<file path="src/rtl/cpu_port_exerciser.sv">
// Write/read-back soak initiator for the sdram_ctrl CPU port: sweeps a word range
// with a seeded pattern and reports errors. Define EXERCISER_BYTE_EN for byte-lane passes.
module cpu_port_exerciser #(
    parameter logic [15:0] SEED    = 16'hA5A5,
    parameter int          GAP     = 2,
    parameter int          TIMEOUT = 1023
) (
    input  logic        sysclk,
    input  logic        reset_n,
    input  logic        start,
    input  logic [24:0] base,
    input  logic [15:0] count,
    output logic        busy,
    output logic        done,
    output logic        pass,
    output logic        timeout,
    output logic [15:0] err_count,
    output logic [24:0] first_fail_addr,
    output logic [24:0] cpuAddr,
    output logic [3:0]  cpustate,
    output logic        cpuL,
    output logic        cpuU,
    output logic [15:0] cpuWR,
    input  logic [15:0] cpuRD,
    input  logic        enaWRreg,
    input  logic        cpuena
);

    localparam logic [15:0] GAP_LAST = 16'(GAP - 1);
    localparam logic [15:0] TMO_LAST = 16'(TIMEOUT - 1);

    typedef enum logic [3:0] {
        ST_IDLE   = 4'd0,
        ST_WR_REQ = 4'd1,
        ST_WR_GAP = 4'd2,
        ST_RD_REQ = 4'd3,
        ST_RD_GAP = 4'd4,
`ifdef EXERCISER_BYTE_EN
        ST_BW_REQ = 4'd5,
        ST_BW_GAP = 4'd6,
        ST_BR_REQ = 4'd7,
        ST_BR_GAP = 4'd8,
`endif
        ST_FIN    = 4'd9
    } state_t;

    function automatic logic [15:0] pattern(input logic [24:0] a);
        return a[15:0] ^ SEED;
    endfunction

    // BR reads back a word whose upper byte was overwritten with the inverted pattern
    function automatic logic [15:0] expect_word(input state_t s, input logic [24:0] a);
        logic [15:0] p;
        p = pattern(a);
        case (s)
`ifdef EXERCISER_BYTE_EN
            ST_BR_REQ: return {~p[15:8], p[7:0]};
`endif
            default:   return p;
        endcase
    endfunction

    function automatic logic is_read(input state_t s);
        case (s)
            ST_RD_REQ: return 1'b1;
`ifdef EXERCISER_BYTE_EN
            ST_BR_REQ: return 1'b1;
`endif
            default:   return 1'b0;
        endcase
    endfunction

    function automatic state_t gap_of(input state_t s);
        case (s)
            ST_WR_REQ: return ST_WR_GAP;
            ST_RD_REQ: return ST_RD_GAP;
`ifdef EXERCISER_BYTE_EN
            ST_BW_REQ: return ST_BW_GAP;
            ST_BR_REQ: return ST_BR_GAP;
`endif
            default:   return ST_FIN;
        endcase
    endfunction

    function automatic state_t req_of(input state_t s);
        case (s)
            ST_WR_GAP: return ST_WR_REQ;
            ST_RD_GAP: return ST_RD_REQ;
`ifdef EXERCISER_BYTE_EN
            ST_BW_GAP: return ST_BW_REQ;
            ST_BR_GAP: return ST_BR_REQ;
`endif
            default:   return ST_FIN;
        endcase
    endfunction

    function automatic state_t next_pass(input state_t s);
        case (s)
            ST_WR_GAP: return ST_RD_REQ;
`ifdef EXERCISER_BYTE_EN
            ST_RD_GAP: return ST_BW_REQ;
            ST_BW_GAP: return ST_BR_REQ;
`endif
            default:   return ST_FIN;
        endcase
    endfunction

    state_t      state_q, state_d;
    logic [24:0] base_q, base_d;
    logic [15:0] count_q, count_d;
    logic [15:0] idx_q, idx_d;
    logic [24:0] addr_q, addr_d;
    logic [15:0] gap_q, gap_d;
    logic [15:0] tmo_q, tmo_d;
    logic        busy_q, busy_d;
    logic        done_q, done_d;
    logic        pass_q, pass_d;
    logic        timeout_q, timeout_d;
    logic [15:0] err_count_q, err_count_d;
    logic [24:0] ffa_q, ffa_d;
    logic [24:0] cpu_addr_q, cpu_addr_d;
    logic [3:0]  cpu_state_q, cpu_state_d;
    logic        cpu_l_q, cpu_l_d;
    logic        cpu_u_q, cpu_u_d;
    logic [15:0] cpu_wr_q, cpu_wr_d;
    logic        accept_s;

    assign accept_s = enaWRreg && cpuena;

    // Sequencer: pass/word progression, acceptance, timeout and status bookkeeping
    always_comb begin
        state_d     = state_q;
        base_d      = base_q;
        count_d     = count_q;
        idx_d       = idx_q;
        addr_d      = addr_q;
        gap_d       = gap_q;
        tmo_d       = tmo_q;
        busy_d      = busy_q;
        done_d      = done_q;
        pass_d      = pass_q;
        timeout_d   = timeout_q;
        err_count_d = err_count_q;
        ffa_d       = ffa_q;
        case (state_q)
            ST_IDLE: begin
                if (start) begin
                    done_d      = 1'b0;
                    pass_d      = 1'b0;
                    timeout_d   = 1'b0;
                    err_count_d = 16'd0;
                    ffa_d       = 25'd0;
                    base_d      = base;
                    count_d     = count;
                    idx_d       = 16'd0;
                    addr_d      = base;
                    tmo_d       = 16'd0;
                    if (count != 16'd0) begin
                        busy_d  = 1'b1;
                        state_d = ST_WR_REQ;
                    end else begin
                        state_d = ST_FIN;
                    end
                end else begin
                    state_d = ST_IDLE;
                end
            end
`ifdef EXERCISER_BYTE_EN
            ST_WR_REQ, ST_RD_REQ, ST_BW_REQ, ST_BR_REQ: begin
`else
            ST_WR_REQ, ST_RD_REQ: begin
`endif
                if (accept_s) begin
                    state_d = gap_of(state_q);
                    gap_d   = 16'd0;
                    if (is_read(state_q) && (cpuRD != expect_word(state_q, addr_q))) begin
                        // a saturating counter never returns to zero, so zero means "no miss yet"
                        if (err_count_q == 16'd0) begin
                            ffa_d = addr_q;
                        end else begin
                            ffa_d = ffa_q;
                        end
                        if (err_count_q != 16'hFFFF) begin
                            err_count_d = err_count_q + 16'd1;
                        end else begin
                            err_count_d = err_count_q;
                        end
                    end else begin
                        err_count_d = err_count_q;
                    end
                end else if (tmo_q == TMO_LAST) begin
                    timeout_d = 1'b1;
                    state_d   = ST_FIN;
                end else begin
                    tmo_d = tmo_q + 16'd1;
                end
            end
`ifdef EXERCISER_BYTE_EN
            ST_WR_GAP, ST_RD_GAP, ST_BW_GAP, ST_BR_GAP: begin
`else
            ST_WR_GAP, ST_RD_GAP: begin
`endif
                if (gap_q == GAP_LAST) begin
                    tmo_d = 16'd0;
                    if ((idx_q + 16'd1) == count_q) begin
                        idx_d   = 16'd0;
                        addr_d  = base_q;
                        state_d = next_pass(state_q);
                    end else begin
                        idx_d   = idx_q + 16'd1;
                        addr_d  = addr_q + 25'd1;
                        state_d = req_of(state_q);
                    end
                end else begin
                    gap_d = gap_q + 16'd1;
                end
            end
            ST_FIN: begin
                done_d  = 1'b1;
                pass_d  = (err_count_q == 16'd0) && !timeout_q;
                busy_d  = 1'b0;
                state_d = ST_IDLE;
            end
            default: begin
                state_d = ST_IDLE;
                busy_d  = 1'b0;
            end
        endcase
    end

    // Bus drive derived from the next state so requests are registered and glitch-free
    always_comb begin
        cpu_addr_d  = cpu_addr_q;
        cpu_state_d = 4'b0101;
        cpu_l_d     = 1'b1;
        cpu_u_d     = 1'b1;
        cpu_wr_d    = cpu_wr_q;
        case (state_d)
            ST_WR_REQ: begin
                cpu_addr_d  = addr_d;
                cpu_state_d = 4'b0011;
                cpu_l_d     = 1'b0;
                cpu_u_d     = 1'b0;
                cpu_wr_d    = pattern(addr_d);
            end
            ST_RD_REQ: begin
                cpu_addr_d  = addr_d;
                cpu_state_d = 4'b0010;
                cpu_l_d     = 1'b0;
                cpu_u_d     = 1'b0;
            end
`ifdef EXERCISER_BYTE_EN
            ST_BW_REQ: begin
                cpu_addr_d  = addr_d;
                cpu_state_d = 4'b0011;
                cpu_l_d     = 1'b1;
                cpu_u_d     = 1'b0;
                cpu_wr_d    = ~pattern(addr_d);
            end
            ST_BR_REQ: begin
                cpu_addr_d  = addr_d;
                cpu_state_d = 4'b0010;
                cpu_l_d     = 1'b0;
                cpu_u_d     = 1'b0;
            end
`endif
            default: begin
                cpu_state_d = 4'b0101;
                cpu_l_d     = 1'b1;
                cpu_u_d     = 1'b1;
            end
        endcase
    end

    // State, status and bus registers
    always_ff @(posedge sysclk or negedge reset_n) begin
        if (!reset_n) begin
            state_q     <= ST_IDLE;
            base_q      <= 25'd0;
            count_q     <= 16'd0;
            idx_q       <= 16'd0;
            addr_q      <= 25'd0;
            gap_q       <= 16'd0;
            tmo_q       <= 16'd0;
            busy_q      <= 1'b0;
            done_q      <= 1'b0;
            pass_q      <= 1'b0;
            timeout_q   <= 1'b0;
            err_count_q <= 16'd0;
            ffa_q       <= 25'd0;
            cpu_addr_q  <= 25'd0;
            cpu_state_q <= 4'b0101;
            cpu_l_q     <= 1'b1;
            cpu_u_q     <= 1'b1;
            cpu_wr_q    <= 16'd0;
        end else begin
            state_q     <= state_d;
            base_q      <= base_d;
            count_q     <= count_d;
            idx_q       <= idx_d;
            addr_q      <= addr_d;
            gap_q       <= gap_d;
            tmo_q       <= tmo_d;
            busy_q      <= busy_d;
            done_q      <= done_d;
            pass_q      <= pass_d;
            timeout_q   <= timeout_d;
            err_count_q <= err_count_d;
            ffa_q       <= ffa_d;
            cpu_addr_q  <= cpu_addr_d;
            cpu_state_q <= cpu_state_d;
            cpu_l_q     <= cpu_l_d;
            cpu_u_q     <= cpu_u_d;
            cpu_wr_q    <= cpu_wr_d;
        end
    end

    assign busy            = busy_q;
    assign done            = done_q;
    assign pass            = pass_q;
    assign timeout         = timeout_q;
    assign err_count       = err_count_q;
    assign first_fail_addr = ffa_q;
    assign cpuAddr         = cpu_addr_q;
    assign cpustate        = cpu_state_q;
    assign cpuL            = cpu_l_q;
    assign cpuU            = cpu_u_q;
    assign cpuWR           = cpu_wr_q;

endmodule

</file>
<file path="config.mk">
export PLATFORM = ihp-sg13g2
export DESIGN_NAME = cpu_port_exerciser
export DESIGN_NICKNAME = d
export VERILOG_FILES = /design/src/rtl/cpu_port_exerciser.sv
export SDC_FILE = /design/constraint.sdc
export NUM_CORES = 1
export LEC_CHECK = 0
export ABC_AREA = 1
export BUFFER_PORTS_ARGS = -buffer_cell sg13g2_buf_2
export CORE_MARGIN = 24
export CORE_UTILIZATION = 62
export CTS_CLUSTER_SIZE = 6
export DETAILED_ROUTE_END_ITERATION = 8
export PLACE_DENSITY = 0.92
export SLEW_MARGIN = 5
export SYNTH_ARGS = -nofsm -noshare
export SYNTH_HDL_FRONTEND = slang
export SYNTH_SLANG_ARGS = --single-unit
</file>
<file path="constraint.sdc">
create_clock -name sysclk -period 4.37 [get_ports sysclk]
set_input_delay 0.874 -clock sysclk [delete_from_list [all_inputs] [get_ports sysclk]]
set_output_delay 0.874 -clock sysclk [all_outputs]
set_load 0.02 [all_outputs]
</file>
# After elaboration in Yosys (flattened, before gate mapping)
# Cells that the tools add are included.
# totals
ff_bits	209
inputBits	62
out_inout_bits	92
wordCells	123
# op_classes
n_addsub	5
n_eq_ne	23
mux	50
bitwise_logic	3
n_reduce_logical	25
# ops
cell	n
16-bit two-way mux	13
25-bit two-way mux	7
25-bit case mux with 2 select lines	2
16-bit case mux with 2 select lines	3
16-bit by 1-bit adder with 16-bit output, second input constant	4
16-bit case mux with 3 select lines	1
4-bit two-way mux	7
25-bit by 1-bit adder with 25-bit output, second input constant	1
2-bit != test, second input constant	11
16-bit by 1-bit equality test with 1-bit output, second input constant	1
16-bit by 10-bit equality test with 1-bit output, second input constant	1
16-bit equality test	1
16-bit logical NOT	1
16-bit != test	1
16-bit != test, second input constant	1
8-bit NOT	2
4-bit case mux with 2 select lines	2
16-bit nonzero test	1
5-bit AND reduction	3
4-bit by 2-bit equality test with 1-bit output, second input constant	3
4-bit case mux with 3 select lines	1
1-bit two-way mux	9
3-bit AND reduction	3
4-bit by 1-bit equality test with 1-bit output, second input constant	2
other kinds (14)	25

# Depth between registers and ports, before layout
# Gate-level depths: netlist (run 1).
# logic_depth
ltp_word	8
ltp_mapped	26
mapped_depth_nobuf	23

# Worst setup path after synthesis (run 1)
# OpenSTA, ideal clock, no wires.
# synth_path
path_kind	input-to-reg
start	input port start
end	register tmo_q[11]
setup_time_ps	138
arrival_time_ps	2098
required_ps	4232
slack_ps	2133
cell_stages	16
path_buffers	0
path_cell_list	inv_1 nor2_1 nor2_1 o21ai_1 nand2_2 nor2_2 nand2_1 nor2b_2 nand2_1 nor2_2 nand2_1 nor2_1 inv_1 nor2_1 nand2_1 a221oi_1
# synth_between
elab_chain_cells	2
# synth_lines
element	line_no	rtl
from (decl)	10	input logic start,
2-bit != test (no source line)	-	
5-bit AND reduction (no source line)	-	
to (signal assigned)	303	tmo_q <= tmo_d;
to (decl)	114	logic [15:0] tmo_q, tmo_d;
# No other way between the ends.
# A chain may end at the register's enable or synchronous reset.

# Worst setup path in the final report (run 1)
# layout_path
start	register idx_q[0]
end	register cpu_addr_q[20] (netlist: cpuAddr[20])
# layout_between
elab_chain_cells	7
elab_cells_between_ends	11
classes_between	add/sub: 1; eq/ne: 3; mux: 6; reduce/logical: 1
# layout_lines
element	line_no	rtl
from (decl)	111	logic [15:0] idx_q, idx_d;
from (signal assigned)	300	idx_q <= idx_d;
16-bit by 1-bit adder with 16-bit output *	205	if ((idx_q + 16'd1) == count_q) begin
16-bit equality test *	205	
4-bit two-way mux	205	
4-bit two-way mux	203	if (gap_q == GAP_LAST) begin
4-bit case mux with 3 select lines	145	case (state_q)
4-bit by 2-bit equality test with 1-bit output or 4-bit by 1-bit equality test with 1-bit output (tied branches)	238	case (state_d)
2-bit OR reduction (no source line)	-	
to (signal assigned)	310	cpu_addr_q <= cpu_addr_d;
to (decl)	121	logic [24:0] cpu_addr_q, cpu_addr_d;
# Every way passes the cells marked *; elsewhere a longest branch is shown, timed or not.

==> results summary, run 1 <==
The critical path in this run is classified as flip-flop to flip-flop. The number of rows created at floorplan came out at 45. The overall die area is 0.0499 mm².

Counting the buffers created by CTS gives 44. The number of global-route vias before repair came to 9540. The fraction of synthesized area in multiplexers came out at 0.0143. The number of remaining DRC errors is 0.

The first-pass iteration count of the detailed router is 5. The fraction of post-synthesis cell area in the top cell type by area is 0.531. The analysis attributes to net switching a power of around 2.5 mW. The number of warning messages in the yosys log is 1. The main combinational cell family by area after synthesis is simple AND/OR/NAND/NOR gates. The time the worst path needs with I/O delays and setup is about 3.5 ns. TritonCTS built the clock tree. Counting flops and latches in the post-synthesis netlist gives around 210. The number of cells traversed by the worst register-to-register path is 17.

After detailed routing, the number of vias per cell comes to 6.70. The netlist area before placement is 0.0191 mm². The flow ran to the end, and the final reports show no timing, DRC or antenna violations.

The path class of the tightest hold or removal check is flip-flop to flip-flop. The internal power is 5.72 mW. After the last flow step, the layout net total stands at 1535.

The root buffer cell chosen for the clock tree is sg13g2_buf_8. The leakage power is 647 nW. The power density normalized to cell area is ~360 mW/mm². Setup repair after global routing left no endpoint under its margin. Max-cap violations in this run came to 0.

The peak supply drop is about 0.0059 V. The clock-pin transition on the worst setup and hold timing paths came out at 0.02 ns. The inserted tap cell count is 0. The number of endpoints with negative hold slack in the final report was 0. In this run, distinct cell masters in the synthesized netlist total 33. The final antenna diode count came out at 0. The wire length of the first global-routing pass is 68700 µm. The worst hold path depth came out at 2.

For this run, the register share of the synthesized area comes to 0.531. In this run the number of H-tree levels came out at 3. The post-CTS setup-driven buffer insertion count came out at 0. The number of routed nets with antenna violations came out at 0.

The floorplan die width is 223 µm. In the post-route analysis, the smallest setup slack over all paths is 0.872 ns. The largest net degree at the start of global routing is 9.

The placed wire-length estimate came out at 32100 µm. In this run the worst path has a maximum fanout of 8. The average instance area after synthesis is about 15 µm². For the worst-skew pair, the clock arrives at the later sink with an insertion delay of 0.30 ns. In the post-synthesis netlist, the biggest area contributors are sg13g2_dfrbpq_1 53%, sg13g2_nand2_1 12%, sg13g2_inv_1 4.9%. The routed layout has 9900 vias.

The simple logic cell fraction of the synthesized area is 0.246. The complex-gate fraction of the synthesized area is 0.0900. In this run the deepest clock path goes through 3 buffers. The number of hold buffers added after cts is 0. The die extent in y came out at 223 µm. The cell count after synthesis came out at 1239.

The final-layout setup total negative slack is 0 ns. After detailed routing, the average wire length per cell comes to 30.3 µm. The fraction of final layout cells with drive strength greater than 1 is 0.160. For the pin with the worst max-slew slack, the measured transition is 0.727 ns. The data arrival at the endpoint of the critical path came out at 3.66 ns.

Of the total power, registers draw 0.461. The overall power came out at 8.19 mW. The share of total power dissipated in combinational logic is 0.278.

The overall routing resource usage is 0.116. The xor-xnor portion of the synthesized cell area came out at 0.0304. The worst setup path is launched from a flip-flop. The post-route fraction of the period consumed by the critical path came out at 0.800.

The post-synthesis net count is 1301. The number of max-fanout violations in the final report is 0. The number of setup violations in the final report is 0. Between clock sinks in the finished design, the worst skew comes to 0.0108 ns.

During placement, the flow inserted port buffers numbering approximately 150. The clock sink total came out at between 200 and 250. The initial standard-cell utilization of the core is 0.641. The max-slew violation total from the final report is 0. The I/O pin count is 154.

Of the total power, the share spent switching nets is 0.302. At the end of routability-driven placement, the weighted congestion stood at 0.557. The standard cell core area came out at 0.0298 mm². The proportion of power drawn by the clock network is 0.260. The growth of design area from synthesis to finish came out at 17.8%. Summed over all layers, the global routing overflow is 0.

OpenSTA, run right after detailed placement, puts the worst setup slack at 1.15 ns. The synthesized design spends more area on one cell type than any other, namely sg13g2_dfrbpq_1. The kind of end point of the critical path is a flip-flop.

Measured against its own limit, the worst slew margin works out to 0.710. The initial antenna violation count is 0. For the worst setup path, the data required time is roughly 4.5 ns. The post-detailed-routing wire length is between 40000 and 50000 µm. The post-cts gate resize count came out at 0. For this run, the top clock speed supported by timing is between 200 and 300 MHz.

The number of DRC markers in iteration 0 came out at 920.
## cell families (layout without fill, tap and decap cells)
family,after synthesis,after routing
buffers and inverters,234,472
muxes,15,15
DFF,207,207
xor gates and xnor gates,40,40
and+or+nand+nor,566,566
AOI/OAI and AO/OA,176,176
other,1,1
## sequential cells by signal, summed over array words and instances (netlist names)
register / cells
busy: 1
err_count: 16
tmo_q: 16
idx_q: 16
addr_q: 25
cpuWR: 16
cpustate: 3
first_fail_addr: 25
state_q: 4
base_q: 25
pass: 1
count_q: 16
cpuAddr: 25
gap_q: 16
timeout: 1
done: 1
## cell usage after synthesis (all sizes together)
master / count
mux2: 15
a21o: 3
a22oi: 28
nand3b: 4
inv: 176
and3: 2
nand4: 37
nor4: 17
tielo: 1
dfrbpq: 207
nand2: 317
a221oi: 11
or4: 1
a21oi: 32
nand2b: 15
nor2: 72
nor3: 29
and2: 4
xnor2: 33
xor2: 7
nor2b: 10
buf: 58
nand3: 58
o21ai: 102
## area by class of cell
class	count	area, µm²
inverters	176	963
tie cells	1	7.26
flip-flops and latches	207	10100
multi-input cells	797	7260
fillers	1132	7310
repair buffers	246	2060
clock buffers	50	2050
## through the flow
| stage | instance area, µm² | cells | utilization | hold slack (ns) |
|---|---|---|---|---|
| final | 22500 | 1477 | 0.755 | 0.285 |
| after global routing | 22500 | 1477 | 0.755 | 0.306 |
| after CTS | 22500 | 1477 | 0.755 | 0.289 |
| after detailed placement | 20400 | 1427 | 0.686 | 0.279 |
| after global placement | 20400 | 1427 | 0.686 | 0.277 |
| after floorplan | 19100 | 1239 | - | 0.267 |
## power groups by stage
stage / logic, mW / clock network, mW / registers [mW]
floorplan: 1.39 / 0 / 3.83
detailed placement: 2.17 / 0 / 3.77
finish: 2.28 / 2.13 / 3.78
CTS: 2.26 / 2.13 / 3.77
global route: 2.49 / 2.20 / 3.82
global placement: 2.09 / 0 / 3.76
## worst max-delay path, stage by stage, from the launching register on
cell and delay (ns):
sg13g2_dfrbpq_1 0.24, sg13g2_nand2_1 0.11, sg13g2_nor3_2 0.12, sg13g2_nand4_1 0.30, sg13g2_nor3_2 0.20, sg13g2_nand4_1 0.29
sg13g2_nor3_2 0.20, sg13g2_nand3_1 0.15, sg13g2_nand3_1 0.07, sg13g2_nand2_1 0.11, sg13g2_nand3_1 0.19, sg13g2_nor3_2 0.06
sg13g2_nor3_1 0.56, sg13g2_buf_1 0.31, sg13g2_buf_1 0.19, sg13g2_buf_1 0.15, sg13g2_nand2_1 0.08, sg13g2_o21ai_1 0.05
## path summary, 6_finish.rpt
path / startpoint / endpoint / slack (ns)
worst max-delay path: idx_q[0] / cpuAddr[20] / 0.87
worst min-delay path: first_fail_addr[2] / first_fail_addr[2] / 0.29
worst max register to register: idx_q[0] / cpuAddr[20] / 0.87
worst min register to register: first_fail_addr[2] / first_fail_addr[2] / 0.29
max in group asynchronous: reset_n / idx_q[14] / 2.42
min in group asynchronous: reset_n / addr_q[10] / 0.97
## routing by layer
| layer | routed length (µm) | share of wire | global-route usage |
|---|---|---|---|
| Metal5 | 65 | 0.0015 | 0 |
| Metal4 | 3610 | 0.081 | 0.00766 |
| Metal3 | 18400 | 0.41 | 0.168 |
| Metal2 | 22700 | 0.51 | 0.302 |
## cell usage in the layout (no fill, tap or decap)
| cell | n |
|---|---|
| sg13g2_a21o_1 | 3 |
| sg13g2_a21oi_1 | 32 |
| sg13g2_a221oi_1 | 11 |
| sg13g2_a22oi_1 | 28 |
| sg13g2_and2_1 | 4 |
| sg13g2_and3_1 | 2 |
| sg13g2_buf_1 | 93 |
| sg13g2_buf_16 | 40 |
| sg13g2_buf_2 | 153 |
| sg13g2_buf_8 | 10 |
| sg13g2_dfrbpq_1 | 207 |
| sg13g2_inv_1 | 173 |
| sg13g2_inv_2 | 3 |
| sg13g2_mux2_1 | 15 |
| sg13g2_nand2_1 | 305 |
| sg13g2_nand2_2 | 12 |
| sg13g2_nand2b_1 | 14 |
| sg13g2_nand2b_2 | 1 |
| sg13g2_nand3_1 | 58 |
| sg13g2_nand3b_1 | 4 |
| sg13g2_nand4_1 | 37 |
| sg13g2_nor2_1 | 62 |
| sg13g2_nor2_2 | 10 |
| sg13g2_nor2b_1 | 9 |
| sg13g2_nor2b_2 | 1 |
| sg13g2_nor3_1 | 22 |
| sg13g2_nor3_2 | 7 |
| sg13g2_nor4_1 | 17 |
| sg13g2_o21ai_1 | 102 |
| sg13g2_or4_1 | 1 |
| sg13g2_tielo | 1 |
| sg13g2_xnor2_1 | 33 |
| sg13g2_xor2_1 | 7 |
No activity file was read; power rests on OpenSTA's default activity.
==> run 2: changes to the inputs <==
CORE_UTILIZATION = 52   (was 62)
PLACE_DENSITY = 0.83   (was 0.92)
clock period = 3.05 ns   (was 4.37 ns; I/O delays follow)
==> results summary, run 2 (synthesized netlist as in run 1, its figures left out) <==
The flow ran to the end, and the final reports show no timing, DRC or antenna violations. The min-delay analysis places its worst path in the category flip-flop to flip-flop. The inserted tap cell count came out at 0. The root buffer cell chosen for the clock tree is sg13g2_buf_8. The proportion of power drawn by the clock network came out at 0.262.

Global routing finished with a remaining overflow of 0. The net switching component of the power is 3.39 mW. The final core utilization is 0.625. The path with the worst hold slack has its endpoint at first_fail_addr[1]. The first-pass iteration count of the detailed router came out at 4. The final route contains 9141 vias. The overall die area came out at 0.0574 mm².

0 antenna diodes ended up in the layout. The start point of the worst hold path is first_fail_addr[1]. The max-capacitance violation count is 0. Routed signal wires occupy layers up through Metal5.

The most common cell after layout, fill and taps aside is sg13g2_nand2_1. The peak supply drop is 0.00648 V. The number of DRC markers in iteration 0 came out at 519. The wire length on Metal3 came out at 18200 µm. In the routed design, unresolved DRC markers number 0.

For the worst setup path, the data required time is 3.22 ns. TritonCTS built the clock tree. The overall routing resource usage is 0.0931. Power comes to 11.6 mW. The initial standard-cell utilization of the core came out at 0.527. For this design the static power due to leakage is 1000 nW. The endpoint identified for the worst register-to-register timing path is cpuAddr[12]. The routed length on Metal4 is 1790 µm. Cell internal power was estimated by the tool at just over 8 mW.

For this block, wires on Metal2 add up to about 21000 µm. The initial antenna violation count came to 0. Buffers inserted during clock tree synthesis total 44. The wire length of the first global-routing pass came out at 62900 µm. The time the worst path needs with I/O delays and setup came out at about 2.8 ns. The achievable frequency is roughly 350 MHz.

For the worst flop-to-flop path, the logic depth is 18. The placed wire-length estimate is 32300 µm. In this run the critical register-to-register path is launched from idx_q[0]. The core region is 0.0362 mm². The weighted congestion reported at the end of routability-driven placement came out at 0.570. Of the available clock period, the critical path in the final layout requires 0.929. The clock sink total is 207. After routing, the total negative slack on setup checks comes to 0 ns. The number of rows created at floorplan came out at 50.

Buffers placed on the I/O ports in this run total 152. The number of global-route vias before repair came to 9129. Dividing the detail-routed via count by the number of cells gives around 6. In this run the power density over the cells is 513 mW/mm². The clock-pin transition on the worst setup and hold timing paths is 0.02 ns. The share of total power dissipated in sequential elements is 0.463.

In the layout the commonest cells are 305 x sg13g2_nand2_1, 207 x sg13g2_dfrbpq_1, 173 x sg13g2_inv_1, 156 x sg13g2_buf_2, 102 x sg13g2_o21ai_1. In this run the number of H-tree levels came out at 3. In the final layout, the share of cells above drive strength 1 is 0.163. The number of routed nets with antenna violations is 0. The max-slew violation total from the final report came out at 0. The switching part of the total came out at 0.292. The worst hold path depth came out at 2. The die is 240 µm tall. For the pin with the worst max-slew slack, the measured transition is approximately 0.45 ns. The worst setup path category is flip-flop to flip-flop. The number of max-fanout violations in the final report came out at 0. For flop-to-flop paths, the worst setup slack is 0.22 ns. The highest net fanout along the worst path came out at 8. After detailed routing, the total wire length is 40900 µm.

Entering global routing, the biggest net connects 9 pins. The clock insertion delay at the later pin of the skew report is 0.30 ns. The kind of end point of the critical path is a flip-flop. The wire length per cell came out at about 27 µm. The number of endpoints with negative hold slack in the final report came out at 0. The floorplan die width is roughly 240 µm. The worst pin sits at a relative slew slack of 0.822. The combinational share of power is 0.275. The net count reported at finish came out at approximately 1500.

The area growth from synthesis to layout is 18.5%. The worst setup path is launched from a flip-flop. The data arrival at the endpoint of the critical path is 3.00 ns.

The I/O pin count came out at roughly 150. The clock skew came out at just over 0.008 ns. The number of setup violations in the final report came out at 0. The clock passes through at most 3 buffers.
-- run 2: power groups by stage --
stage / Sequential (mW) / Combinational (mW) / Clock [mW]
2_1_floorplan: 5.49 / 1.99 / 0
3_3_place_gp: 5.37 / 3.05 / 0
3_5_place_dp: 5.39 / 3.16 / 0
4_1_cts: 5.37 / 3.20 / 3.05
5_1_grt: 5.44 / 3.53 / 3.15
6_report: 5.37 / 3.20 / 3.04
-- run 2: what timing repair did --
action / 4_1_cts / 5_1_grt
resized for setup: 0 / 2
setup endpoints to repair: 0 / 48
hold buffers: 0 / 0
setup buffers: 0 / 5
-- run 2: cell type report --
type,count,area [µm²]
Sequential cell,207,10100
Timing Repair Buffer,260,2200
Clock buffer,50,2050
Fill cell,1821,13600
Inverter,176,963
Multi-Input combinational cell,797,7260
Tie cell,1,7.26
-- run 2: per-layer routing --
metal,global-route usage,vias up
Metal5,0,-
Metal4,0.00301,2
Metal3,0.147,305
Metal2,0.231,4140
Metal1,-,4694
-- run 2: critical path: stages (launching register included) --
cell and delay (ns):
sg13g2_dfrbpq_1 0.23, sg13g2_nand2_1 0.11, sg13g2_nor3_2 0.12, sg13g2_nand4_1 0.15, sg13g2_buf_2 0.13, sg13g2_nor3_2 0.12, sg13g2_nand4_1 0.17, sg13g2_buf_4 0.13
sg13g2_nor3_2 0.14, sg13g2_nand3_1 0.14, sg13g2_nand3_1 0.07, sg13g2_nand2_1 0.11, sg13g2_nand3_1 0.11, sg13g2_nor3_2 0.05, sg13g2_nor3_1 0.36, sg13g2_buf_1 0.24
sg13g2_buf_1 0.19, sg13g2_nand2_1 0.09, sg13g2_o21ai_1 0.04
-- run 2: worst max-delay path by stage --
stage	startpoint	end	slack, ns	cells after the start
2_1_floorplan	addr_q[1]	cpuAddr[24]	0.94	21
3_3_place_gp	idx_q[0]	cpuAddr[12]	0.34	16
3_5_place_dp	idx_q[0]	cpuWR[15]	0.18	20
4_1_cts	idx_q[0]	cpuAddr[15]	0.11	19
5_1_grt	idx_q[0]	cpuWR[10]	-0.02	20
6_report	idx_q[0]	cpuAddr[12]	0.22	18
-- run 2: through the flow --
stage	setup WS, ns	hold slack, ns	cell area (µm²)	instances
after global routing	-0.0226	0.295	22600	1491
after floorplan	0.937	0.267	19100	1239
after detailed placement	0.177	0.282	20500	1436
after CTS	0.114	0.288	22600	1486
after global placement	0.344	0.280	20500	1436
final	0.215	0.285	22600	1491
==> run 3: changes to the inputs <==
CORE_UTILIZATION = 50   (was 52)
GPL_ROUTABILITY_DRIVEN = 1   (was unset)
PLACE_DENSITY = 0.8   (was 0.83)
==> results summary, run 3 (synthesized netlist as in run 1, its figures left out) <==
The number of routed nets with antenna violations is 0. After detailed routing, the total wire length is around 40000 µm. The growth of design area from synthesis to finish is 18.4%. The non-filler instance count after layout is between 1000 and 1500. The power density normalized to cell area is 513 mW/mm². The most numerous cell on the critical path is sg13g2_nand2_1. The port buffer count is 152.

For this run, the total global-route usage over all layers was measured as 0.0912. The critical path starts at idx_q[0]. In this run the worst hold path is classified as flip-flop to flip-flop. The total overflow reported by the global router came out at 0. The startpoint identified for the worst register-to-register timing path is idx_q[0]. The initial antenna violation count came out at 0. TritonCTS built the clock tree. Measured along the x axis, the die boundary spans 243 µm.

In this run the most critical hold path is launched from first_fail_addr[23]. After detailed routing, the number of remaining DRC violations is 0. The Metal2 usage is 0.223. The initial standard-cell utilization of the core is 0.507.

The number of global-route vias before repair was ~9300. The maximum buffer depth of the clock tree came out at 3. The post-route fraction of the period consumed by the critical path is 0.903. The library cells used most frequently in the layout, excluding fill and tap cells, are 305 x sg13g2_nand2_1, 207 x sg13g2_dfrbpq_1, 173 x sg13g2_inv_1, 159 x sg13g2_buf_2, 102 x sg13g2_o21ai_1. The peak per-stage delay on the critical path came out at 0.25 ns. The final core utilization is 0.600. The relative max-transition margin is 0.804. The die covers 0.0592 mm². The number of buffer and inverter stages on the critical path came out at 4. The H-tree depth reported by CTS came out at 3. The time the worst path needs with I/O delays and setup came out at 2.75 ns. The minimum setup slack among reg-to-reg paths came out at 0.30 ns. The clock arrives with 0.0101 ns of skew.

In the global route stage, Metal3 resource usage came out at 0.149. In this run, placement finished with an instance count of 1433. The number of DRC markers in iteration 0 is between 400 and 500.

The flow ran to the end, and the final reports show no timing, DRC or antenna violations. The weighted congestion reported at the end of routability-driven placement is 0.553. The floorplan step defined a core boundary enclosing approximately 0.038 mm². Clock-pin slew was measured on the worst setup and hold paths at 0.02 ns.

The worst-case IR drop observed on VDD is 0.00747 V. The I/O pin count is 154. The kind of end point of the critical path is a flip-flop.

Across the run, the number of max-cap violations was 0. Entering global routing, the biggest net connects 9 pins. The later pin in the worst-skew pair is clocked with a latency of 0.31 ns.

Leaving out fill and tap cells, the most frequent cell in the layout is sg13g2_nand2_1. The clock sink total is about 210. The first global-routing pass estimated between 60000 and 70000 µm of wire. The number of buffers inserted during clock tree synthesis came out at 44. The highest net fanout along the worst path came out at 8. The largest individual stage delay along the critical path comes from the cell sg13g2_dfrbpq_1.

The first-pass iteration count of the detailed router is 4. The largest delay contributor family on the critical path is simple AND/OR/NAND/NOR gates. The achievable frequency came out at around 360 MHz.

The number of setup violations in the final report is 0. The net count reported at finish is 1545. The via count normalized by instance count is 6.10. The number of max-fanout violations in the final report came out at 0. At the worst endpoint, the arrival time is about 2.9 ns. The startpoint type of the worst setup path is a flip-flop. The number of hold buffers added after cts is 0. The wire-length estimate of the detail-placed layout is 32100 µm. The fraction of final layout cells with drive strength greater than 1 came out at 0.165. The fill cell instance count of the final layout came out at 1953. The wire length per cell is 27.6 µm. The leakage power is 1090 nW. The number of rows created at floorplan came out at 51. The critical path goes through nand3_1 -> nor3_1 -> nand4_1 -> nor3_1 -> nand4_1 -> buf_4 -> nand2_1 -> nand2_1 -> nand2_1 -> nand3_1 -> nor2b_1 -> nand2_1 -> nor2b_1 -> buf_2 -> buf_8 -> nand2_1 -> nand3_1 -> nand2_1 -> inv_1 -> nand2_1 -> nand2_1. The cell sitting at the root of the clock tree is a sg13g2_buf_8. The number of endpoints with negative hold slack in the final report came out at 0. The die extent in y is 243 µm.

The worst setup path is of the flip-flop to flip-flop kind. The number of antenna diodes in the final layout is 0. For this floorplan the total number of well-tap instances is 0. In the global route stage, Metal4 resource usage came out at 0.000517.

Metal2 is the most crowded layer. The post-cts gate resize count is 0. The total via count in the routed design came out at 9067. The max-slew violation total from the final report is 0.

The transition time at the pin with the least slew margin came out at ~0.5 ns. The data required time of the worst path came out at 3.23 ns.
run 3: worst paths after layout:
kind / endpoint / cells after the start
min in group asynchronous: addr_q[8] / 2
worst max-delay path: cpuWR[8] / 21
worst min register to register: first_fail_addr[23] / 2
worst max register to register: cpuWR[8] / 21
max in group asynchronous: first_fail_addr[18] / 4
worst min-delay path: first_fail_addr[23] / 2
run 3: per-stage QoR:
step / setup TNS, ns / cell area [µm²] / hold WS (ns) / power, mW / worst slack [ns]
final: 0 / 22600 / 0.287 / 11.6 / 0.295
after CTS: 0 / 22600 / 0.288 / 11.6 / 0.215
after global placement: 0 / 20500 / 0.278 / 8.43 / 0.407
after floorplan: 0 / 19100 / 0.267 / 7.49 / 0.937
after global routing: -0.0205 / 22600 / 0.297 / 12.1 / -0.0147
after detailed placement: 0 / 20500 / 0.281 / 8.54 / 0.272
run 3: area by class of cell:
type / instances / area, µm² / area share
flip-flops and latches: 207 / 10100 / 0.449
multi-input cells: 797 / 7260 / 0.321
repair buffers: 256 / 2180 / 0.0963
clock buffers: 50 / 2050 / 0.0907
inverters: 176 / 963 / 0.0426
tie cells: 1 / 7.26 / 0.000321
run 3: report_power, final:
group          total [mW]  internal, mW  switching, mW
combinational        3.16          1.08           2.08
clock                3.05          2.13          0.916
sequential           5.38          4.99          0.384
run 3: metal layers:
layer   up-vias  part of all wire  routed length (µm)
Metal4        0             0.028                1170
Metal1     4678                 -                   -
Metal2     4161              0.51               21100
Metal5        -                 0                   0
Metal3      228              0.46               18800
run 3: what timing repair did:
item / CTS / global route
endpoints found under the setup margin: 0 / 56
endpoints found under the hold margin: 0 / 0
setup buffers: 0 / 4
run 3: worst reg2reg max path: stages, from the launching register on:
cell and delay [ns]:
sg13g2_dfrbpq_1 0.25, sg13g2_nand3_1 0.21, sg13g2_nor3_1 0.15, sg13g2_nand4_1 0.22
sg13g2_nor3_1 0.17, sg13g2_nand4_1 0.17, sg13g2_buf_4 0.12, sg13g2_nand2_1 0.05
sg13g2_nand2_1 0.05, sg13g2_nand2_1 0.06, sg13g2_nand3_1 0.09, sg13g2_nor2b_1 0.13
sg13g2_nand2_1 0.08, sg13g2_nor2b_1 0.21, sg13g2_buf_2 0.21, sg13g2_buf_8 0.12
sg13g2_nand2_1 0.05, sg13g2_nand3_1 0.04, sg13g2_nand2_1 0.09, sg13g2_inv_1 0.06
sg13g2_nand2_1 0.06, sg13g2_nand2_1 0.05
